File: config.mk
export PLATFORM = asap7
export DESIGN_NAME = muldiv_sequencer_flat
export DESIGN_NICKNAME = d
export VERILOG_FILES = /design/src/rtl/muldiv_sequencer_if.sv /design/src/rtl/muldiv_sequencer.sv /design/src/flat_wrapper.sv
export SDC_FILE = /design/constraint.sdc
export NUM_CORES = 1
export LEC_CHECK = 0
export BUFFER_PORTS_ARGS = -buffer_cell BUFx2_ASAP7_75t_R
export CAP_MARGIN = 10
export CORE_MARGIN = 1.5
export CORE_UTILIZATION = 68
export CORNER = BC
export DETAILED_ROUTE_END_ITERATION = 10
export GPL_TIMING_DRIVEN = 0
export PLACE_DENSITY_LB_ADDON = 0.05
export SLEW_MARGIN = 25
export SYNTH_ARGS = -nofsm -noshare
export SYNTH_HDL_FRONTEND = slang
export SYNTH_SLANG_ARGS = --single-unit
export TNS_END_PERCENT = 20
File: constraint.sdc
# times in ps, capacitances in fF
create_clock -name clk -period 1150 [get_ports clk]
set_clock_uncertainty 20 [all_clocks]
set_input_delay 230 -clock clk [delete_from_list [all_inputs] [get_ports clk]]
set_output_delay 230 -clock clk [all_outputs]
set_load 1 [all_outputs]
File: src/rtl/muldiv_sequencer_if.sv
// Bundle between EX/ID and the iterative multiply/divide unit.
//
// Handshake: start is a level request that the unit samples only while it is
// IDLE; it is accepted on the rising edge where state is IDLE, start = 1 and
// flush = 0, and op/src_a/src_b are captured on that same edge. There is no
// ready signal: while the unit is busy a later start is ignored, and
// the pipeline keeps dependent instructions out of EX through stall_req.
// done is a one-cycle pulse that follows the edge committing hi/lo.
interface muldiv_sequencer_if #(
    parameter int WIDTH = 32
);
    logic             start;
    logic [1:0]       op;
    logic [WIDTH-1:0] src_a;
    logic [WIDTH-1:0] src_b;
    logic             flush;
    logic             id_hilo_use;
    logic [WIDTH-1:0] hi;
    logic [WIDTH-1:0] lo;
    logic             busy;
    logic             stall_req;
    logic             done;
    logic             div_by_zero;
    logic [1:0]       dbg_state;

    modport master (
        output start, op, src_a, src_b, flush, id_hilo_use,
        input  hi, lo, busy, stall_req, done, div_by_zero, dbg_state
    );

    modport slave (
        input  start, op, src_a, src_b, flush, id_hilo_use,
        output hi, lo, busy, stall_req, done, div_by_zero, dbg_state
    );
endinterface

File: src/rtl/muldiv_sequencer.sv
// Iterative MULT/MULTU/DIV/DIVU unit: one bit per cycle over unsigned
// magnitudes, sign fix-up at the end, then commit into the HI/LO registers.
// Multiply and divide share one 2*WIDTH accumulator: for multiply it holds
// {partial product, multiplier}, for divide {remainder, dividend/quotient}.
module muldiv_sequencer #(
    parameter int WIDTH = 32,
    parameter int CNT_W = 6
) (
    input  logic                clk,
    input  logic                rst_n,
    muldiv_sequencer_if.slave   bus
);
    typedef enum logic [1:0] {
        S_IDLE  = 2'd0,
        S_CALC  = 2'd1,
        S_FIXUP = 2'd2,
        S_DONE  = 2'd3
    } state_t;

    state_t               state_q, state_d;
    logic [CNT_W-1:0]     cnt_q;
    logic                 div_q;      // 1: divide, 0: multiply
    logic                 neg_q_q;    // negate product / quotient
    logic                 neg_r_q;    // negate remainder
    logic                 dz_q;       // divide with zero divisor
    logic [WIDTH-1:0]     src_a_q;    // raw dividend, returned on divide by zero
    logic [WIDTH-1:0]     opnd_q;     // multiplicand or divisor magnitude
    logic [2*WIDTH-1:0]   acc_q;
    logic [WIDTH-1:0]     hi_q, lo_q;

    // Operand magnitudes. An unsigned WIDTH-bit magnitude holds 2^(WIDTH-1)
    // exactly, so the most-negative operand needs no special handling.
    logic             is_signed, is_div, a_neg, b_neg;
    logic [WIDTH-1:0] a_mag, b_mag;

    // Operand decode and magnitude conversion for the instruction in EX
    always_comb begin
        is_signed = ~bus.op[0];
        is_div    = bus.op[1];
        a_neg     = is_signed & bus.src_a[WIDTH-1];
        b_neg     = is_signed & bus.src_b[WIDTH-1];
        a_mag     = a_neg ? (~bus.src_a + 1'b1) : bus.src_a;
        b_mag     = b_neg ? (~bus.src_b + 1'b1) : bus.src_b;
    end

    // One iteration step for each operation
    logic [WIDTH:0]       mul_sum, div_trial, div_diff;
    logic                 div_ok;
    logic [2*WIDTH-1:0]   mul_next, div_next;

    // Shift-add multiply step and restoring divide step
    always_comb begin
        mul_sum   = {1'b0, acc_q[2*WIDTH-1:WIDTH]} + (acc_q[0] ? {1'b0, opnd_q} : '0);
        mul_next  = {mul_sum, acc_q[WIDTH-1:1]};
        div_trial = {acc_q[2*WIDTH-1:WIDTH], acc_q[WIDTH-1]};
        div_diff  = div_trial - {1'b0, opnd_q};
        div_ok    = ~div_diff[WIDTH];
        div_next  = {(div_ok ? div_diff[WIDTH-1:0] : div_trial[WIDTH-1:0]),
                     acc_q[WIDTH-2:0], div_ok};
    end

    // Sign correction and special cases, consumed on the FIXUP exit edge
    logic [2*WIDTH-1:0] prod_fix;
    logic [WIDTH-1:0]   quo_fix, rem_fix, res_hi, res_lo;

    // Final result selection
    always_comb begin
        prod_fix = neg_q_q ? (~acc_q + 1'b1) : acc_q;
        quo_fix  = neg_q_q ? (~acc_q[WIDTH-1:0] + 1'b1) : acc_q[WIDTH-1:0];
        rem_fix  = neg_r_q ? (~acc_q[2*WIDTH-1:WIDTH] + 1'b1) : acc_q[2*WIDTH-1:WIDTH];
        res_hi   = prod_fix[2*WIDTH-1:WIDTH];
        res_lo   = prod_fix[WIDTH-1:0];
        if (div_q) begin
            if (dz_q) begin
                res_hi = src_a_q;
                res_lo = '1;
            end else begin
                res_hi = rem_fix;
                res_lo = quo_fix;
            end
        end
    end

    // State register
    always_ff @(posedge clk or negedge rst_n) begin
        if (!rst_n) state_q <= S_IDLE;
        else        state_q <= state_d;
    end

    // Next-state logic; flush returns any active state to IDLE
    always_comb begin
        state_d = state_q;
        case (state_q)
            S_IDLE:  if (bus.start && !bus.flush) state_d = S_CALC;
            S_CALC: begin
                if (bus.flush)                             state_d = S_IDLE;
                else if (cnt_q == CNT_W'(WIDTH - 1))       state_d = S_FIXUP;
            end
            S_FIXUP: state_d = bus.flush ? S_IDLE : S_DONE;
            S_DONE:  state_d = S_IDLE;
            default: state_d = S_IDLE;
        endcase
    end

    // Operand capture, iteration and HI/LO commit
    always_ff @(posedge clk or negedge rst_n) begin
        if (!rst_n) begin
            cnt_q   <= '0;
            div_q   <= 1'b0;
            neg_q_q <= 1'b0;
            neg_r_q <= 1'b0;
            dz_q    <= 1'b0;
            src_a_q <= '0;
            opnd_q  <= '0;
            acc_q   <= '0;
            hi_q    <= '0;
            lo_q    <= '0;
        end else begin
            case (state_q)
                S_IDLE: begin
                    if (bus.start && !bus.flush) begin
                        cnt_q   <= '0;
                        div_q   <= is_div;
                        neg_q_q <= a_neg ^ b_neg;
                        neg_r_q <= a_neg;
                        dz_q    <= is_div && (bus.src_b == '0);
                        src_a_q <= bus.src_a;
                        opnd_q  <= is_div ? b_mag : a_mag;
                        acc_q   <= {{WIDTH{1'b0}}, (is_div ? a_mag : b_mag)};
                    end
                end
                S_CALC: begin
                    cnt_q <= cnt_q + 1'b1;
                    acc_q <= div_q ? div_next : mul_next;
                end
                S_FIXUP: begin
                    if (!bus.flush) begin
                        hi_q <= res_hi;
                        lo_q <= res_lo;
                    end
                end
                default: ;
            endcase
        end
    end

    assign bus.hi          = hi_q;
    assign bus.lo          = lo_q;
    assign bus.busy        = (state_q != S_IDLE);
    assign bus.stall_req   = bus.id_hilo_use && (state_q == S_CALC || state_q == S_FIXUP);
    assign bus.done        = (state_q == S_DONE);
    assign bus.div_by_zero = (state_q == S_DONE) && dz_q;
    assign bus.dbg_state   = state_q;
endmodule

File: src/flat_wrapper.sv
// flat-port wrapper written by rule: the top's interface ports become plain ports
module muldiv_sequencer_flat 
#(
    parameter int WIDTH = 32,
    parameter int CNT_W = 6
)
  (clk, rst_n, bus_start, bus_op, bus_src_a, bus_src_b, bus_flush, bus_id_hilo_use, bus_hi, bus_lo, bus_busy, bus_stall_req, bus_done, bus_div_by_zero, bus_dbg_state);
  muldiv_sequencer_if #(.WIDTH(WIDTH)) bus_i ();
  input  logic clk;
  input  logic rst_n;
  input wire logic [$bits(bus_i.start)-1:0] bus_start;
  input wire logic [$bits(bus_i.op)-1:0] bus_op;
  input wire logic [$bits(bus_i.src_a)-1:0] bus_src_a;
  input wire logic [$bits(bus_i.src_b)-1:0] bus_src_b;
  input wire logic [$bits(bus_i.flush)-1:0] bus_flush;
  input wire logic [$bits(bus_i.id_hilo_use)-1:0] bus_id_hilo_use;
  output wire logic [$bits(bus_i.hi)-1:0] bus_hi;
  output wire logic [$bits(bus_i.lo)-1:0] bus_lo;
  output wire logic [$bits(bus_i.busy)-1:0] bus_busy;
  output wire logic [$bits(bus_i.stall_req)-1:0] bus_stall_req;
  output wire logic [$bits(bus_i.done)-1:0] bus_done;
  output wire logic [$bits(bus_i.div_by_zero)-1:0] bus_div_by_zero;
  output wire logic [$bits(bus_i.dbg_state)-1:0] bus_dbg_state;
  assign bus_i.start = bus_start;
  assign bus_i.op = bus_op;
  assign bus_i.src_a = bus_src_a;
  assign bus_i.src_b = bus_src_b;
  assign bus_i.flush = bus_flush;
  assign bus_i.id_hilo_use = bus_id_hilo_use;
  assign bus_hi = bus_i.hi;
  assign bus_lo = bus_i.lo;
  assign bus_busy = bus_i.busy;
  assign bus_stall_req = bus_i.stall_req;
  assign bus_done = bus_i.done;
  assign bus_div_by_zero = bus_i.div_by_zero;
  assign bus_dbg_state = bus_i.dbg_state;
  muldiv_sequencer #(.WIDTH(WIDTH), .CNT_W(CNT_W)) u_core (.clk(clk), .rst_n(rst_n), .bus(bus_i));
endmodule
File: asap7_excerpts/config.mk
# From asap7/config.mk (excerpt)
# A value set with ?= is a default, which the design's own settings replace.
export DONT_USE_CELLS          = *x1p*_ASAP7* *xp*_ASAP7*
export DONT_USE_CELLS          += SDF* ICG*
export IO_PLACER_H             ?= M4
export IO_PLACER_V             ?= M5
export PLACE_DENSITY ?= 0.60
export MIN_ROUTING_LAYER       ?= M2
export MIN_CLK_ROUTING_LAYER   ?= M4
export MAX_ROUTING_LAYER       ?= M7
File: asap7_excerpts/tech.lef
# From asap7/lef/asap7_tech_1x_201209.lef (excerpt)
LAYER M1
  TYPE ROUTING ;
  DIRECTION VERTICAL ;
  PITCH 0.036 ;
  WIDTH 0.018 ;
END M1
LAYER M2
  TYPE ROUTING ;
  DIRECTION HORIZONTAL ;
  WIDTH 0.018 ;
  PITCH 0.045 0.036 ;
END M2
LAYER M3
  TYPE ROUTING ;
  DIRECTION VERTICAL ;
  PITCH 0.036 ;
  WIDTH 0.018 ;
END M3
LAYER M4
  TYPE ROUTING ;
  DIRECTION HORIZONTAL ;
  PITCH 0.048 ;
  WIDTH 0.024 ;
END M4
LAYER M5
  TYPE ROUTING ;
  DIRECTION VERTICAL ;
  PITCH 0.048 ;
  WIDTH 0.024 ;
END M5
LAYER M6
  TYPE ROUTING ;
  DIRECTION HORIZONTAL ;
  PITCH 0.064 ;
  WIDTH 0.032 ;
END M6
LAYER M7
  TYPE ROUTING ;
  DIRECTION VERTICAL ;
  PITCH 0.064 ;
  WIDTH 0.032 ;
  TYPE ROUTING ;
  DIRECTION VERTICAL ;
END M7
# From asap7/lef/asap7sc7p5t_28_R_1x_220121a.lef (excerpt)
SITE asap7sc7p5t
  CLASS CORE ;
  SIZE 0.054 BY 0.270 ;
END asap7sc7p5t
File: asap7_excerpts/setRC.tcl
# From asap7/setRC.tcl (excerpt)
# Resistance in kohm and capacitance in fF, per um of wire. Final timing uses extracted values instead.
set_layer_rc -layer M2 -resistance 4.62311E-02 -capacitance 1.84542E-01
set_layer_rc -layer M3 -resistance 3.63251E-02 -capacitance 1.53955E-01
set_layer_rc -layer M4 -resistance 2.03083E-02 -capacitance 1.89434E-01
set_layer_rc -layer M5 -resistance 1.93005E-02 -capacitance 1.71593E-01
set_layer_rc -layer M6 -resistance 1.18619E-02 -capacitance 1.76146E-01
set_layer_rc -layer M7 -resistance 1.25311E-02 -capacitance 1.47030E-01
set_wire_rc -signal -resistance 3.23151E-02 -capacitance 1.73323E-01
set_wire_rc -clock -resistance 5.13971E-02 -capacitance 1.44549E-01
File: asap7_excerpts/cells.lib
/* Parts of the Liberty data used for synthesis and timing (excerpt, values as in the source). It
   holds, for a selection of cell families, the type with the most total area after synthesis (run
   1). It also covers part of the worst setup path after synthesis (run 1). Delay tables are given
   for some arcs of that path, cut to the rows and columns near its slews and loads. Where several
   tables fit an arc's edges, the slowest sets its delay; tables that set no delay on this path are
   left out. The other tables are samples, cut to their first index points. All files have the units
   and conditions of the first. Other cells, attributes and tables are omitted. */
/* asap7/lib/NLDM/asap7sc7p5t_AO_RVT_FF_nldm_211120.lib.gz */
library (asap7sc7p5t_AO_RVT_FF_nldm_211120) {
  delay_model : table_lookup;
  capacitive_load_unit (1,ff);
  leakage_power_unit : "1pW";
  time_unit : "1ps";
  voltage_unit : "1V";
  input_threshold_pct_fall : 50;
  input_threshold_pct_rise : 50;
  nom_temperature : 0;
  nom_voltage : 0.77;
  output_threshold_pct_fall : 50;
  output_threshold_pct_rise : 50;
  slew_lower_threshold_pct_fall : 10;
  slew_lower_threshold_pct_rise : 10;
  slew_upper_threshold_pct_fall : 90;
  slew_upper_threshold_pct_rise : 90;
  operating_conditions (PVT_0P77V_0C) {
    process : 1;
    temperature : 0;
    voltage : 0.77;
  }
  lu_table_template (delay_template_7x7_x1) {
    variable_1 : input_net_transition;
    variable_2 : total_output_net_capacitance;
  }
  cell (AO21x1_ASAP7_75t_R) {
    area : 0.08748;
    leakage_power () {
      value : 82.0151;
    }
    pin (Y) {
      direction : output;
      function : "(A1 * A2) + (B)";
    }
    pin (A1) {
      direction : input;
      capacitance : 0.620008;
    }
    pin (A2) {
      direction : input;
      capacitance : 0.634173;
    }
    pin (B) {
      direction : input;
      capacitance : 0.634463;
    }
  }
  cell (AO221x1_ASAP7_75t_R) {
    area : 0.1458;
    pin (Y) {
      direction : output;
      function : "(A1 * A2) + (B1 * B2) + (C)";
      timing () {
        related_pin : "C";
        timing_sense : positive_unate;
        timing_type : combinational;
        when : "(A1 * !A2 * B1 * !B2)";
        cell_fall (delay_template_7x7_x1) {
          index_1 ("5, 10, 20");
          index_2 ("0.72, 1.44, 2.88");
          values ( \
            "20.9785, 23.5442, 27.8095", \
            "22.1031, 24.6781, 28.9409", \
            "24.3661, 26.9338, 31.2034" \
          );
        }
      }
    }
    pin (A1) {
      direction : input;
      capacitance : 0.524398;
    }
    pin (A2) {
      direction : input;
      capacitance : 0.490212;
    }
    pin (B1) {
      direction : input;
      capacitance : 0.570435;
    }
    pin (B2) {
      direction : input;
      capacitance : 0.537586;
    }
    pin (C) {
      direction : input;
      capacitance : 0.534412;
    }
  }
}
/* asap7/lib/NLDM/asap7sc7p5t_INVBUF_RVT_FF_nldm_220122.lib.gz */
library (asap7sc7p5t_INVBUF_RVT_FF_nldm_211120) {
  lu_table_template (delay_template_7x7_x1) {
    variable_1 : input_net_transition;
    variable_2 : total_output_net_capacitance;
  }
  cell (BUFx2_ASAP7_75t_R) {
    area : 0.0729;
    leakage_power () {
      value : 86.9786;
    }
    pin (Y) {
      direction : output;
      function : "A";
    }
    pin (A) {
      direction : input;
      capacitance : 0.577042;
    }
  }
  cell (BUFx3_ASAP7_75t_R) {
    area : 0.08748;
    pin (Y) {
      direction : output;
      function : "A";
      timing () {
        related_pin : "A";
        timing_sense : positive_unate;
        timing_type : combinational;
        cell_fall (delay_template_7x7_x1) {
          index_1 ("10, 20, 40");
          index_2 ("5.76, 11.52");
          values ( \
            "18.1104, 22.91", \
            "21.196, 26.0084", \
            "26.0286, 30.9357" \
          );
        }
      }
    }
    pin (A) {
      direction : input;
      capacitance : 0.693513;
    }
  }
  cell (INVx2_ASAP7_75t_R) {
    area : 0.05832;
    pin (Y) {
      direction : output;
      function : "!A";
      timing () {
        related_pin : "A";
        timing_sense : negative_unate;
        timing_type : combinational;
        cell_rise (delay_template_7x7_x1) {
          index_1 ("5, 10, 20, 40");
          index_2 ("1.44, 2.88, 5.76");
          values ( \
            "4.89116, 6.83512, 10.7036", \
            "6.27745, 8.52927, 12.3304", \
            "8.25895, 11.2629, 15.8389", \
            "10.978, 14.9511, 21.1601" \
          );
        }
      }
    }
    pin (A) {
      direction : input;
      capacitance : 1.32045;
    }
  }
}
/* asap7/lib/NLDM/asap7sc7p5t_OA_RVT_FF_nldm_211120.lib.gz */
library (asap7sc7p5t_OA_RVT_FF_nldm_211120) {
  lu_table_template (delay_template_7x7_x1) {
    variable_1 : input_net_transition;
    variable_2 : total_output_net_capacitance;
  }
  cell (OA21x2_ASAP7_75t_R) {
    area : 0.10206;
    pin (Y) {
      direction : output;
      function : "(A1 * B) + (A2 * B)";
      timing () {
        related_pin : "A1";
        timing_sense : positive_unate;
        timing_type : combinational;
        cell_fall (delay_template_7x7_x1) {
          index_1 ("10, 20");
          index_2 ("1.44, 2.88");
          values ( \
            "18.0556, 20.5361", \
            "20.2547, 22.7275" \
          );
        }
      }
    }
    pin (A1) {
      direction : input;
      capacitance : 0.618357;
    }
    pin (A2) {
      direction : input;
      capacitance : 0.64849;
    }
    pin (B) {
      direction : input;
      capacitance : 0.636321;
    }
  }
}
/* asap7/lib/NLDM/asap7sc7p5t_SIMPLE_RVT_FF_nldm_211120.lib.gz */
library (asap7sc7p5t_SIMPLE_RVT_FF_nldm_250407) {
  lu_table_template (delay_template_7x7) {
    variable_1 : input_net_transition;
    variable_2 : total_output_net_capacitance;
  }
  cell (AND2x2_ASAP7_75t_R) {
    area : 0.08748;
    cell_leakage_power : 91.3895;
    leakage_power () {
      value : 91.3895;
    }
    pin (Y) {
      direction : output;
      function : "(A * B)";
    }
    pin (A) {
      direction : input;
      capacitance : 0.565527;
    }
    pin (B) {
      direction : input;
      capacitance : 0.577011;
    }
  }
  cell (AND3x1_ASAP7_75t_R) {
    area : 0.08748;
    pin (Y) {
      direction : output;
      function : "(A * B * C)";
      timing () {
        related_pin : "C";
        timing_sense : positive_unate;
        timing_type : combinational;
        cell_fall (delay_template_7x7) {
          index_1 ("10, 20");
          index_2 ("0.72, 1.44, 2.88");
          values ( \
            "13.1027, 15.0537, 18.5917", \
            "15.9746, 17.9579, 21.5274" \
          );
        }
      }
    }
    pin (A) {
      direction : input;
      capacitance : 0.653322;
    }
    pin (B) {
      direction : input;
      capacitance : 0.612447;
    }
    pin (C) {
      direction : input;
      capacitance : 0.645417;
    }
  }
  cell (OR5x1_ASAP7_75t_R) {
    area : 0.11664;
    pin (Y) {
      direction : output;
      function : "(A) + (B) + (C) + (D) + (E)";
      timing () {
        related_pin : "D";
        timing_sense : positive_unate;
        timing_type : combinational;
        cell_fall (delay_template_7x7) {
          index_1 ("5, 10, 20, 40");
          index_2 ("0.72, 1.44, 2.88");
          values ( \
            "31.0154, 34.1902, 39.3472", \
            "31.9488, 35.1254, 40.2692", \
            "33.6021, 36.7786, 41.9195", \
            "36.3921, 39.5975, 44.7668" \
          );
        }
      }
    }
    pin (A) {
      direction : input;
      capacitance : 0.56734;
    }
    pin (B) {
      direction : input;
      capacitance : 0.522478;
    }
    pin (C) {
      direction : input;
      capacitance : 0.520474;
    }
    pin (D) {
      direction : input;
      capacitance : 0.52088;
    }
    pin (E) {
      direction : input;
      capacitance : 0.561649;
    }
  }
  cell (XNOR2x1_ASAP7_75t_R) {
    area : 0.17496;
    pin (Y) {
      direction : output;
      function : "(A * B) + (!A * !B)";
      timing () {
        related_pin : "B";
        timing_sense : positive_unate;
        timing_type : combinational;
        when : "A";
        cell_fall (delay_template_7x7) {
          index_1 ("5, 10, 20");
          index_2 ("0.72, 1.44");
          values ( \
            "12.7984, 14.541", \
            "14.4769, 16.2106", \
            "17.4439, 19.1772" \
          );
        }
      }
    }
    pin (A) {
      direction : input;
      capacitance : 1.68122;
    }
    pin (B) {
      direction : input;
      capacitance : 1.69924;
    }
  }
  cell (XNOR2x2_ASAP7_75t_R) {
    area : 0.16038;
    cell_leakage_power : 154.365;
    leakage_power () {
      value : 154.365;
    }
    pin (Y) {
      direction : output;
      function : "(A * B) + (!A * !B)";
    }
    pin (A) {
      direction : input;
      capacitance : 1.08224;
    }
    pin (B) {
      direction : input;
      capacitance : 1.01434;
    }
  }
}
/* asap7/lib/NLDM/asap7sc7p5t_SEQ_RVT_FF_nldm_220123.lib */
library (asap7sc7p5t_SEQ_RVT_FF_nldm_220123) {
  power_lut_template (passive_power_template_7x1) {
    variable_1 : input_transition_time;
  }
  cell (DFFASRHQNx1_ASAP7_75t_R) {
    area : 0.37908;
    leakage_power () {
      value : 190.671;
    }
    pin (QN) {
      direction : output;
      function : "IQN";
    }
    pin (CLK) {
      direction : input;
      capacitance : 0.503152;
      internal_power () {
        when : "(!D * !RESETN * !SETN * !QN)";
        rise_power (passive_power_template_7x1) {
          index_1 ("5, 10, 20");
          values ( \
            "0.3345, 0.32966, 0.324972" \
          );
        }
      }
    }
    pin (D) {
      direction : input;
      capacitance : 0.623429;
    }
    pin (RESETN) {
      direction : input;
      capacitance : 0.802909;
    }
    pin (SETN) {
      direction : input;
      capacitance : 1.16446;
    }
    ff (IQN,IQNN) {
      clear : "!SETN";
      clocked_on : "CLK";
      next_state : "!D";
      preset : "!RESETN";
    }
  }
}
; Yosys cells after proc, flatten, opt, wreduce, memory -nomap -nowiden
; Index checks and enable logic that the tools add are counted.
[classes]
add_sub_neg = 8
eq_ne = 6
n_mux = 23
bitwise_logic = 11
n_reduce_logical = 14
[op_table]
columns = operator, count
row1 = $mux 32, 12
row2 = $mux 64, 3
row3 = $add 32x1->32 const B, 4
row4 = $not 32->32, 4
row5 = $pmux 64 s2, 1
row6 = $add 64x1->64 const B, 1
row7 = $not 64->64, 1
row8 = $add 32x33->33, 1
row9 = $sub 33x32->33, 1
row10 = $logic_not 32->1, 1
row11 = $pmux 6 s2, 1
row12 = $mux 2, 4
row13 = $pmux 2 s4, 1
row14 = $reduce_and 2->1, 4
row15 = $add 6x1->6 const B, 1
row16 = $eq 6x5->1 const B, 1
row17 = $mux 6, 1
row18 = $eq 2x2->1 const B, 2
row19 = $logic_and 1x1->1, 4
row20 = $reduce_bool 2->1, 2
row21 = $ne 3x2->1 const B, 1
row22 = $not 1->1, 3
row23 = $and 1x1->1, 2
row24 = $eq 2x1->1 const B, 1
row25 = other kinds (5), 5
[totals]
register_bits = 204
output_inout_bits = 70

; Logic depth before layout (Yosys ltp)
; Gate-level depths: netlist (run 1).
[logic_depth]
word_depth = 6
ltp_mapped = 19
ltp_nobuf = 12

; Worst setup path after synthesis (run 1)
; No wires, ideal clock.
[synth_path]
path_kind = input-to-reg
start = input port bus_src_b[4]
end = register u_core.opnd_q[30]
t_arrival_ps = 499.3
path_slack_ps = 616.1
cell_stages = 11
n_path_buf = 1
path_cell_list = OR5x1 > OR5x1 > OR5x1 > BUFx3 > OR4x1 > OR3x2 > OA21x2 > XNOR2x1 > AND3x1 > AO221x1 > INVx2
[synth_via]
elab_chain_cells = 4
[synth_rtl]
columns = item, line
row1 = "start, declared", flat_wrapper.sv:14  ; input wire logic [$bits(bus_i.src_b)-1:0] bus_src_b;
row2 = $not 32->32, muldiv_sequencer.sv:43  ; b_mag = b_neg ? (~bus.src_b + 1'b1) : bus.src_b;
row3 = $add 32x1->32, muldiv_sequencer.sv:43
row4 = $mux 32, muldiv_sequencer.sv:43
row5 = $mux 32, muldiv_sequencer.sv:128  ; opnd_q <= is_div ? b_mag : a_mag;
row6 = "end signal, assigned", muldiv_sequencer.sv:128
row7 = "end, declared", muldiv_sequencer.sv:27  ; logic [WIDTH-1:0] opnd_q;
; No other way between the ends.
; A chain may end at the register's enable or synchronous reset.

; Final worst setup path (run 1)
[layout_path]
start = register u_core.acc_q[0]
end = register u_core.acc_q[61]
[layout_via]
elab_chain_cells = 4
[layout_rtl]
columns = item, line
row1 = "start, declared", muldiv_sequencer.sv:28  ; logic [2*WIDTH-1:0] acc_q;
row2 = "start signal, assigned", muldiv_sequencer.sv:129  ; acc_q <= {{WIDTH{1'b0}}, (is_div ? a_mag : b_mag)};
row3 = "start signal, assigned", muldiv_sequencer.sv:134  ; acc_q <= div_q ? div_next : mul_next;
row4 = $mux 32, muldiv_sequencer.sv:53  ; mul_sum = {1'b0, acc_q[2*WIDTH-1:WIDTH]} + (acc_q[0] ? {1'b0, opnd_q} : '0);
row5 = $add 32x33->33, muldiv_sequencer.sv:53
row6 = $mux 64, muldiv_sequencer.sv:134
row7 = $pmux 64 s2, muldiv_sequencer.sv:119  ; case (state_q)
; No other way between the ends.

; Use of the excerpt's cells after synthesis (run 1)
[synth_cells_by_type]
columns = cell, count, total_area_um2
row1 = DFFASRHQNx1, 204, 77.332
row2 = XNOR2x2, 266, 42.661
row3 = AO21x1, 255, 22.307
row4 = BUFx2, 208, 15.163
row5 = AND2x2, 152, 13.297
row6 = OA21x2, 125, 12.758
row7 = AND3x1, 86, 7.523
row8 = OR5x1, 20, 2.333
row9 = AO221x1, 13, 1.895
row10 = BUFx3, 6, 0.525
row11 = XNOR2x1, 3, 0.525
row12 = INVx2, 1, 0.058
row13 = types not in the excerpt (33), 1077, 108.125
row14 = all cells, 2416, 304.503

; Worst setup path after synthesis (run 1), arc by arc
; No wires, ideal clock.
[synth_path_start]
path_kind = input-to-reg
port_arrival_ps = 230.0
[synth_arcs]
columns = cell, pins, edges, input_slew_ps, load_fF, arc_delay_ps
row1 = OR5x1, E to Y, fall to fall, 0.0, 2.45, 37.5
row2 = OR5x1, D to Y, fall to fall, 20.4, 2.17, 39.5
row3 = OR5x1, D to Y, fall to fall, 19.0, 0.69, 33.3
row4 = BUFx3, A to Y, fall to fall, 11.2, 6.26, 18.9
row5 = OR4x1, D to Y, fall to fall, 13.6, 2.37, 32.7
row6 = OR3x2, C to Y, fall to fall, 18.2, 3.59, 30.8
row7 = OA21x2, A1 to Y, fall to fall, 15.7, 1.70, 19.8
row8 = XNOR2x1, B to Y, fall to fall, 8.8, 1.27, 15.4
row9 = AND3x1, C to Y, fall to fall, 11.1, 0.53, 12.9
row10 = AO221x1, C to Y, fall to fall, 5.7, 1.32, 23.3
row11 = INVx2, A to Y, fall to rise, 11.8, 0.62, 5.3
[synth_path_end]
t_arrival_ps = 499.3
t_required_ps = 1115.4
path_slack_ps = 616.1

==> results.toml, run 1 <==
[cells_and_area]
layout-drive-gt1-share = 0.441
final_cell_mix = "352 x BUFx2, 266 x XNOR2x2, 255 x AO21x1, 204 x DFFASRHQNx1, 204 x TIEHIx1"
fillers = 2350
final_cell_area_um2 = 336
layout.nets = 2859
antenna_cells = 0
syn_to_final_growth_pct = 10.2
final_common_cell = "BUFx2"
final_core_util = 0.764

[sta]
worstMarginPinSlew_ps = 153
setup_tns_ps = 0
hold_ws_ps = 18.9
setup_viol = 0
period_minus_slack_ps = 587
slew_headroom = 0.523
finalCritPeriodShare = 0.510
report.final.slew_viol_count = 0
rsz0062_at_grt = "false"
max_freq_mhz = 1700
hold_violations = 0

[logic_synthesis]
synth.avg_cell_area_um2 = 0.126
postSynthCellCount = 2416
seq_area_frac_synth = 0.254
yosys_warnings = 1
syn_area_um2 = 305
synthDistinctLibCells = 45
ys_seq_elements = 204

[clock_network]
clkTransAtPathRegs_ps = 12
ctsResizeCount = 0
cts_hold_buf = 0
clk_latency_ps = 78
cts_made_buffers = 26
clock-root-buffer = "BUFx4"
cts_tree = "done"
cts_buffer_depth = 3
cts.sinks = 204
htreeDepth = 1
postCtsSetupBuffers = 0

[placement]
place_area_um2 = 329
gp_congestion = 0.685
numPortBuffers = 137
dp_hpwl_mm = 7.25

[worst_hold_path]
worstHoldPathType = "flip-flop to flip-flop"
hold_depth = 1

[drt]
route.detailed.wl_per_inst_um = 3.12
totalWireLength_mm = 9.24
drc = 0
drtIter0Drc = 906
dr.pass1.iters = 5
ant_nets = 0
vias = 26419
avgViaCountPerCell = 8.93

[setup_path]
crit_path_top_delay_cell = "BUFx2"
arrival_ps = 628
path_common_cell = "BUFx2"
path_max_fanout = 10
rr_worst_depth = 19
path_class = "flip-flop to flip-flop"
start_kind = "flip-flop"
end_kind = "flip-flop"
cp_data_required_time_ps = 1191
cp_cell_sequence = "BUFx2, BUFx2, BUFx2, BUFx2, BUFx2, BUFx2, BUFx2, OR2x2, FAx1, INVx1, OR4x1, OA21x2, AO31x2, AND2x2, OA211x2, OA222x2, OAI22x1, XOR2x2, AO222x2"
critPathMaxStageDelay_ps = 39

[floorplanning]
die_x_um = 24.2
initial_core_util = 0.694
fp-row-count = 77
core_area_um2 = 439
die_area_um2 = 584
boundaryPins = 141
die_h_um = 24.2

[global_route]
grt_use_total = 0.182
grt_pass1_vias = 22632
grt_max_degree = 73
grt_pass1_wl_mm = 13.4
grt-ovfl-total = 0

[power]
p_leak_nw = 213
finalPower_w = 0.00199
ir_drop_v = 0.00283
p_per_area_nw_per_um2 = 5920

[status]
outcome = "finished clean"

[flow_run]
maxCapViolations = 0
-- area by class of cell --
type | count | area (um^2) | share of cell area
plain buffers | 214 | 15.7 | 0.0468
tie cells | 204 | 8.92 | 0.0266
multi-input cells | 1821 | 204 | 0.607
clock inverters | 2 | 0.146 | 0.000435
clock buffers | 43 | 6.78 | 0.0202
repair buffers | 139 | 10.7 | 0.0319
inverters | 176 | 7.71 | 0.0230
flip-flops and latches | 204 | 77.3 | 0.230
well taps | 154 | 4.49 | 0.0134
-- routing by layer --
layer / vias up / routed length [um] / global-route usage
M1: 8959 / - / -
M2: 14099 / 2690 / 0.417
M3: 3060 / 4320 / 0.361
M4: 287 / 1860 / 0.0750
M5: 14 / 350 / 0.0402
M6: 0 / 11 / 0
M7: - / 0 / 0
-- flip-flops by register name, summed over array words and instances (netlist names) --
name	count
u_core.cnt_q	6
u_core.bus.dbg_state	2
u_core.bus.lo	32
u_core.acc_q	64
u_core.opnd_q	32
u_core.src_a_q	32
u_core.neg_q_q	1
u_core.div_q	1
u_core.neg_r_q	1
u_core.bus.hi	32
u_core.dz_q	1
-- path summary, 6_finish.rpt --
check / from / endpoint / slack [ps]
hold / removal: u_core.bus.lo[24]$_DFFE_PN0P_ / u_core.bus.lo[24]$_DFFE_PN0P_ / 19
hold reg to reg: u_core.bus.lo[24]$_DFFE_PN0P_ / u_core.bus.lo[24]$_DFFE_PN0P_ / 19
setup / recovery: u_core.acc_q[0]$_DFFE_PN0P_ / u_core.acc_q[61]$_DFFE_PN0P_ / 563
min in group asynchronous: rst_n / u_core.cnt_q[3]$_DFFE_PN0P_ / 132
setup reg to reg: u_core.acc_q[0]$_DFFE_PN0P_ / u_core.acc_q[61]$_DFFE_PN0P_ / 563
max in group asynchronous: rst_n / u_core.opnd_q[9]$_DFFE_PN0P_ / 845
-- per-stage QoR --
step / cells / setup WS (ps)
floorplan: 2619 / 616
global placement: 2910 / 568
detailed placement: 2912 / 564
CTS: 2957 / 574
global route: 2957 / 553
finish: 2957 / 563
-- worst max-delay path: cells and delay by family, from the launching register on --
family	cells	cell delay (ps)
buf+inv	8	242
fa+ha+maj	1	30
compound gates	6	119
xor+xnor	1	28
simple gates	3	74
flops	1	38
-- synthesized netlist by cell type --
| master | number | share of area |
|---|---|---|
| AND2x2 | 152 | 0.044 |
| AND3x1 | 86 | 0.025 |
| AND4x1 | 39 | 0.013 |
| AND5x1 | 13 | 0.0050 |
| AND5x2 | 2 | 0.0019 |
| AO211x2 | 2 | 0.0015 |
| AO21x1 | 255 | 0.073 |
| AO21x2 | 1 | 0.00034 |
| AO221x1 | 13 | 0.0062 |
| AO222x2 | 19 | 0.011 |
| AO22x1 | 18 | 0.0078 |
| AO31x2 | 5 | 0.0038 |
| AO32x1 | 23 | 0.0088 |
| AO33x2 | 3 | 0.0014 |
| AOI211x1 | 11 | 0.0063 |
| AOI21x1 | 44 | 0.017 |
| AOI221x1 | 1 | 0.00067 |
| AOI22x1 | 35 | 0.017 |
| BUFx2 | 208 | 0.050 |
| BUFx3 | 6 | 0.0017 |
| DFFASRHQNx1 | 204 | 0.25 |
| FAx1 | 2 | 0.0013 |
| INVx1 | 175 | 0.025 |
| INVx2 | 1 | 0.00019 |
| MAJx2 | 37 | 0.016 |
| NAND2x1 | 137 | 0.039 |
| NAND3x1 | 6 | 0.0032 |
| NOR2x1 | 109 | 0.031 |
| NOR3x1 | 5 | 0.0026 |
| OA211x2 | 107 | 0.041 |
| OA21x2 | 125 | 0.042 |
| OA222x2 | 4 | 0.0023 |
| OA22x2 | 9 | 0.0043 |
| OA31x2 | 8 | 0.0057 |
| OAI21x1 | 25 | 0.0096 |
| OAI22x1 | 10 | 0.0048 |
| OR2x2 | 68 | 0.020 |
| OR3x1 | 94 | 0.027 |
| OR3x2 | 1 | 0.00034 |
| OR4x1 | 36 | 0.012 |
| OR5x1 | 20 | 0.0077 |
| TIEHIx1 | 1 | 0.00014 |
| XNOR2x1 | 3 | 0.0017 |
| XNOR2x2 | 266 | 0.14 |
| XOR2x2 | 27 | 0.014 |
-- power breakdown --
group          switching, W  internal (W)
Sequential        0.0000525      0.000306
Clock              0.000105      0.000151
Combinational      0.000667      0.000705
-- logic make-up after synthesis --
logic type	Yosys count	synth area share
flip-flops	204	0.254
other	1	0.000144
AO/OA/AOI/OAI	718	0.264
adder cells (fa/ha/maj)	39	0.0173
XOR/XNOR	296	0.156
AND/OR/NAND/NOR	768	0.231
buffers and inverters	390	0.0768
Note: power is estimated with default switching activity, not from simulation.
==> run 2: changes to the inputs <==
--- a/config.mk
+++ b/config.mk
@@ -8,7 +8,7 @@
 export BUFFER_PORTS_ARGS = -buffer_cell BUFx2_ASAP7_75t_R
 export CAP_MARGIN = 10
 export CORE_MARGIN = 1.5
-export CORE_UTILIZATION = 68
+export CORE_UTILIZATION = 63
 export CORNER = BC
 export DETAILED_ROUTE_END_ITERATION = 10
 export GPL_TIMING_DRIVEN = 0
==> constraint.sdc (replaced) <==
# times in ps, capacitances in fF
create_clock -name clk -period 570 [get_ports clk]
set_clock_uncertainty 20 [all_clocks]
set_input_delay 114 -clock clk [delete_from_list [all_inputs] [get_ports clk]]
set_output_delay 114 -clock clk [all_outputs]
set_load 1 [all_outputs]
==> results.toml, run 2 (synthesis results as in run 1) <==
[status]
outcome = "finished clean"

[global_route]
grt-ovfl-total = 0
grt_pass1_vias = 22425
grt_use_total = 0.174
grt_pass1_wl_mm = 13.4
grt_max_degree = 71

[cells_and_area]
final_cell_mix = "342 x BUFx2, 266 x XNOR2x2, 255 x AO21x1, 204 x DFFASRHQNx1, 204 x TIEHIx1"
largest_register_ffs = 64
fillers = 2627
layout-drive-gt1-share = 0.436
final_cells = 2941
antenna_cells = 0
syn_to_final_growth_pct = 9.84
layout.nets = 2846
final_common_cell = "BUFx2"
largest-register = "u_core.acc_q"

[setup_path]
path_class = "flip-flop to flip-flop"
arrival_ps = 586
path_max_fanout = 19
rr_worst_depth = 18
start_kind = "flip-flop"
cp_data_required_time_ps = 601
end_kind = "flip-flop"

[drt]
totalWireLength_mm = 9.35
ant_nets = 0
drtIter0Drc = 788
vias = 26202
avgViaCountPerCell = 8.91
dr.pass1.iters = 5
drc = 0
route.detailed.wl_per_inst_um = 3.18

[floorplanning]
die_area_um2 = 624
initial_core_util = 0.643
die_x_um = 25.0
fp-row-count = 80
boundaryPins = 141
core_area_um2 = 474
die_h_um = 25.0

[clock_network]
cts_buffer_depth = 3
cts_hold_buf = 0
htreeDepth = 1
clock-root-buffer = "BUFx8"
cts_made_buffers = 14
cts_tree = "done"
clkTransAtPathRegs_ps = 15
cts.sinks = 204
clk_latency_ps = 67

[sta]
period_minus_slack_ps = 555
finalCritPeriodShare = 0.973
setup_viol = 0
report.final.slew_viol_count = 0
rsz0062_at_grt = "false"
worstMarginPinSlew_ps = 192
hold_violations = 0
slew_headroom = 0.400
max_freq_mhz = 1800

[flow_run]
maxCapViolations = 0

[worst_hold_path]
hold_depth = 1
worstHoldPathType = "flip-flop to flip-flop"

[placement]
placed_cells = 2918
dp_hpwl_mm = 7.41
numPortBuffers = 137
gp_congestion = 0.690

[power]
ir_drop_v = 0.00847
p_per_area_nw_per_um2 = 11800
p_leak_nw = 213
finalPower_w = 0.00396
==> run 2: cell types whose count changed in the layout (fill, tap and decap cells not counted), sizes merged <==
cell     previous run  this run
BUF               396       370
CKINVDC             0         1
INV               178       181
==> run 2: path summary, 6_finish.rpt <==
path | startpoint | end | slack (ps)
setup / recovery | u_core.acc_q[0]$_DFFE_PN0P_ | u_core.acc_q[61]$_DFFE_PN0P_ | 15
hold / removal | u_core.bus.lo[14]$_DFFE_PN0P_ | u_core.bus.lo[14]$_DFFE_PN0P_ | 19
setup reg to reg | u_core.acc_q[0]$_DFFE_PN0P_ | u_core.acc_q[61]$_DFFE_PN0P_ | 15
hold reg to reg | u_core.bus.lo[14]$_DFFE_PN0P_ | u_core.bus.lo[14]$_DFFE_PN0P_ | 19
max in group asynchronous | rst_n | u_core.opnd_q[9]$_DFFE_PN0P_ | 349
min in group asynchronous | rst_n | u_core.bus.lo[29]$_DFFE_PN0P_ | 24
==> run 2: power breakdown <==
| part | switching (W) | internal [W] | total, W |
|---|---|---|---|
| combinational | 0.00135 | 0.00142 | 0.00277 |
| sequential | 0.000105 | 0.000615 | 0.000720 |
| clock | 0.000220 | 0.000254 | 0.000474 |
==> run 2: layer usage <==
layer | up-vias | routed length, um | track usage
M7 | - | 8 | 0.00135
M6 | 2 | 7 | 0
M5 | 10 | 284 | 0.0335
M4 | 265 | 1690 | 0.0706
M3 | 2773 | 4420 | 0.346
M2 | 14228 | 2940 | 0.400
M1 | 8924 | - | -
==> run 2: area by class of cell <==
class / count / area, um^2 / share of cell area
Buffer: 213 / 15.6 / 0.0467
Multi-Input combinational cell: 1821 / 204 / 0.609
Clock inverter: 6 / 0.773 / 0.00231
Sequential cell: 204 / 77.3 / 0.231
Inverter: 176 / 7.71 / 0.0231
Tap cell: 160 / 4.67 / 0.0139
Timing Repair Buffer: 139 / 10.7 / 0.0320
Clock buffer: 18 / 5.02 / 0.0150
Tie cell: 204 / 8.92 / 0.0267
==> run 2: critical path: stages, from the launching register on <==
cell	delay (ps)
DFFASRHQNx1	39
BUFx2	22
BUFx2	32
BUFx2	32
BUFx2	33
BUFx2	41
BUFx3	36
OR2x2	26
FAx1	30
INVx1	15
OR4x1	28
OA21x2	15
AO31x2	17
AND2x2	18
OA211x2	27
OA222x2	26
OAI22x1	15
XOR2x2	27
AO222x2	18
==> run 2: per-stage QoR <==
stage	instance area, um^2	hold slack, ps	TNS, ps	setup slack, ps	utilization
global placement	328	18.2	0	0.627	0.693
detailed placement	329	18.5	-6.62	-4.66	0.694
floorplan	313	17.2	0	83.3	-
CTS	335	18.7	0	3.83	0.706
global route	334	19.6	0	0.652	0.706
finish	334	18.8	0	15.2	0.706
==> run 2: what timing repair did <==
action                     CTS  global route
resized for setup            1             0
gates cloned                 0             0
setup endpoints to repair    2             5
setup buffers                0             0
==> run 3: changes to the inputs <==
--- a/config.mk
+++ b/config.mk
@@ -10,6 +10,7 @@
 export CORE_MARGIN = 1.5
 export CORE_UTILIZATION = 63
 export CORNER = BC
+export CTS_CLUSTER_DIAMETER = 25
 export DETAILED_ROUTE_END_ITERATION = 10
 export GPL_TIMING_DRIVEN = 0
 export PLACE_DENSITY_LB_ADDON = 0.05
==> constraint.sdc (replaced) <==
# times in ps, capacitances in fF
create_clock -name clk -period 570 [get_ports clk]
set_clock_uncertainty 20 [all_clocks]
set_input_delay 0 -clock clk [delete_from_list [all_inputs] [get_ports clk]]
set_output_delay 0 -clock clk [all_outputs]
set_load 1 [all_outputs]
==> results.toml, run 3 (synthesis results as in run 1) <==
[sta]
setup_tns_ps = 0
setup_viol = 0
finalCritPeriodShare = 0.982
setup_slack_ps = 10.2
hold_violations = 0
hold_ws_ps = 2.05
period_minus_slack_ps = 560
rsz0062_at_grt = "false"
slew_headroom = 0.319
report.final.slew_viol_count = 0
worstMarginPinSlew_ps = 218
max_freq_mhz = 1790

[cells_and_area]
final_cell_area_um2 = 362
largest-register = "u_core.acc_q"
final_core_util = 0.764
final_common_cell = "BUFx2"
layout.nets = 3215
antenna_cells = 0
fillers = 2340
seq_area_um2 = 77.3
largest_register_ffs = 64
syn_to_final_growth_pct = 18.8
multiInputGateArea_um2 = 204
final_cell_mix = "709 x BUFx2, 266 x XNOR2x2, 255 x AO21x1, 204 x DFFASRHQNx1, 204 x TIEHIx1"
layout-drive-gt1-share = 0.502

[placement]
gp_congestion = 0.690
dp_hpwl_mm = 7.41
place_area_um2 = 329
dp_worst_setup_slack_ps = -4.66
numPortBuffers = 137

[global_route]
grt_use_total = 0.188
grt_pass1_wl_mm = 14.5
grt_max_degree = 71
grt_pass1_vias = 24862
grt-ovfl-total = 0

[floorplanning]
core_area_um2 = 474
die_x_um = 25.0
initial_core_util = 0.643
fp-row-count = 80
die_h_um = 25.0
boundaryPins = 141
die_area_um2 = 624

[power]
p_leak_nw = 230
ir_drop_v = 0.00909
p_per_area_nw_per_um2 = 11200

[clock_network]
cts_tree = "done"
cts_buffer_depth = 3
clk_latency_ps = 68
postCtsSetupBuffers = 0
cts_made_buffers = 14
cts.sinks = 204
clock-root-buffer = "BUFx8"
htreeDepth = 1
clkTransAtPathRegs_ps = 15

[worst_hold_path]
min_to = "u_core.acc_q[22]$_DFFE_PN0P_"
holdCritStartpoint = "bus_src_b[22]"
hold_depth = 8
worstHoldPathType = "primary input to flip-flop"

[status]
outcome = "finished clean"

[setup_path]
rrSetupSlack_ps = 10
path_common_cell = "BUFx2"
crit_path_top_delay_cell = "BUFx2"
crit_buf_inv = 7
cp_data_required_time_ps = 602
arrival_ps = 592
end_kind = "flip-flop"
critical_path.reg2reg.startpoint = "u_core.acc_q[0]$_DFFE_PN0P_"
path_class = "flip-flop to flip-flop"
path_max_fanout = 19
critPathMaxStageDelay_ps = 41
rr_worst_depth = 18
cp_top_family = "buffers and inverters"
reg2reg_to = "u_core.acc_q[61]$_DFFE_PN0P_"
start_kind = "flip-flop"
cp_cell_sequence = "BUFx2, BUFx2, BUFx2, BUFx2, BUFx2, BUFx3, OR2x2, FAx1, INVx1, OR4x1, OA21x2, AO31x2, AND2x2, OA211x2, OA222x2, OAI22x1, XOR2x2, AO222x2"

[drt]
drc = 0
dr.pass1.iters = 5
ant_nets = 0
route.detailed.wl_per_inst_um = 3.06
avgViaCountPerCell = 8.67
totalWireLength_mm = 10.1
vias = 28703
drtIter0Drc = 743

[flow_run]
maxCapViolations = 0
==> run 3: cell types whose count changed in the layout (fill, tap and decap cells not counted), sizes merged <==
| cell | previous run | this run |
|---|---|---|
| BUF | 370 | 739 |
==> run 3: metrics by stage <==
stage / power [W] / std cells
after floorplan: 0.00308 / 2619
after global placement: 0.00342 / 2916
after detailed placement: 0.00344 / 2918
after CTS: 0.00399 / 3306
after global routing: 0.00413 / 3310
final: 0.00407 / 3310
==> run 3: final cells by class <==
cell class | count | area share
repair buffers | 508 | 0.105
multi-input cells | 1821 | 0.563
tie cells | 204 | 0.0247
well taps | 160 | 0.0129
clock buffers | 18 | 0.0139
clock inverters | 6 | 0.00214
flip-flops and latches | 204 | 0.214
plain buffers | 213 | 0.0432
inverters | 176 | 0.0213
==> run 3: repair_timing <==
action                                  CTS  global route
endpoints found under the hold margin   251            17
endpoints found under the setup margin    2             6
gates cloned                              0             0
pin swaps                                 0             0
hold buffers                            364             3
gates resized for setup                   1             0
==> run 3: power breakdown <==
group	internal (W)	switching, W	total [W]
logic	0.00149	0.00138	0.00286
clock network	0.000254	0.000224	0.000479
registers	0.000615	0.000107	0.000722
total	0.00236	0.00171	0.00407
==> run 3: worst max-delay path by stage <==
stage | from | endpoint | slack (ps) | cells after the start
floorplan | u_core.acc_q[0]$_DFFE_PN0P_ | u_core.acc_q[61]$_DFFE_PN0P_ | 83 | 19
global placement | u_core.acc_q[0]$_DFFE_PN0P_ | u_core.acc_q[61]$_DFFE_PN0P_ | 0.6 | 19
detailed placement | u_core.acc_q[0]$_DFFE_PN0P_ | u_core.acc_q[61]$_DFFE_PN0P_ | -5 | 19
CTS | u_core.acc_q[0]$_DFFE_PN0P_ | u_core.acc_q[61]$_DFFE_PN0P_ | 4 | 19
global route | u_core.acc_q[0]$_DFFE_PN0P_ | u_core.acc_q[61]$_DFFE_PN0P_ | 0.2 | 18
finish | u_core.acc_q[0]$_DFFE_PN0P_ | u_core.acc_q[61]$_DFFE_PN0P_ | 10 | 18
==> run 3: layer usage <==
layer,wire length [um],track usage
M2,2910,0.408
M3,4940,0.391
M4,1930,0.0778
M5,349,0.0393
M6,13,0
M7,8,0.00135
==> run 3: tightest hold or removal path, cell delays in order <==
cell	delay [ps]
BUFx2	10
BUFx2	13
BUFx2	15
XOR2x2	21
OAI21x1	8
AO21x1	11
OA211x2	17
AOI21x1	6
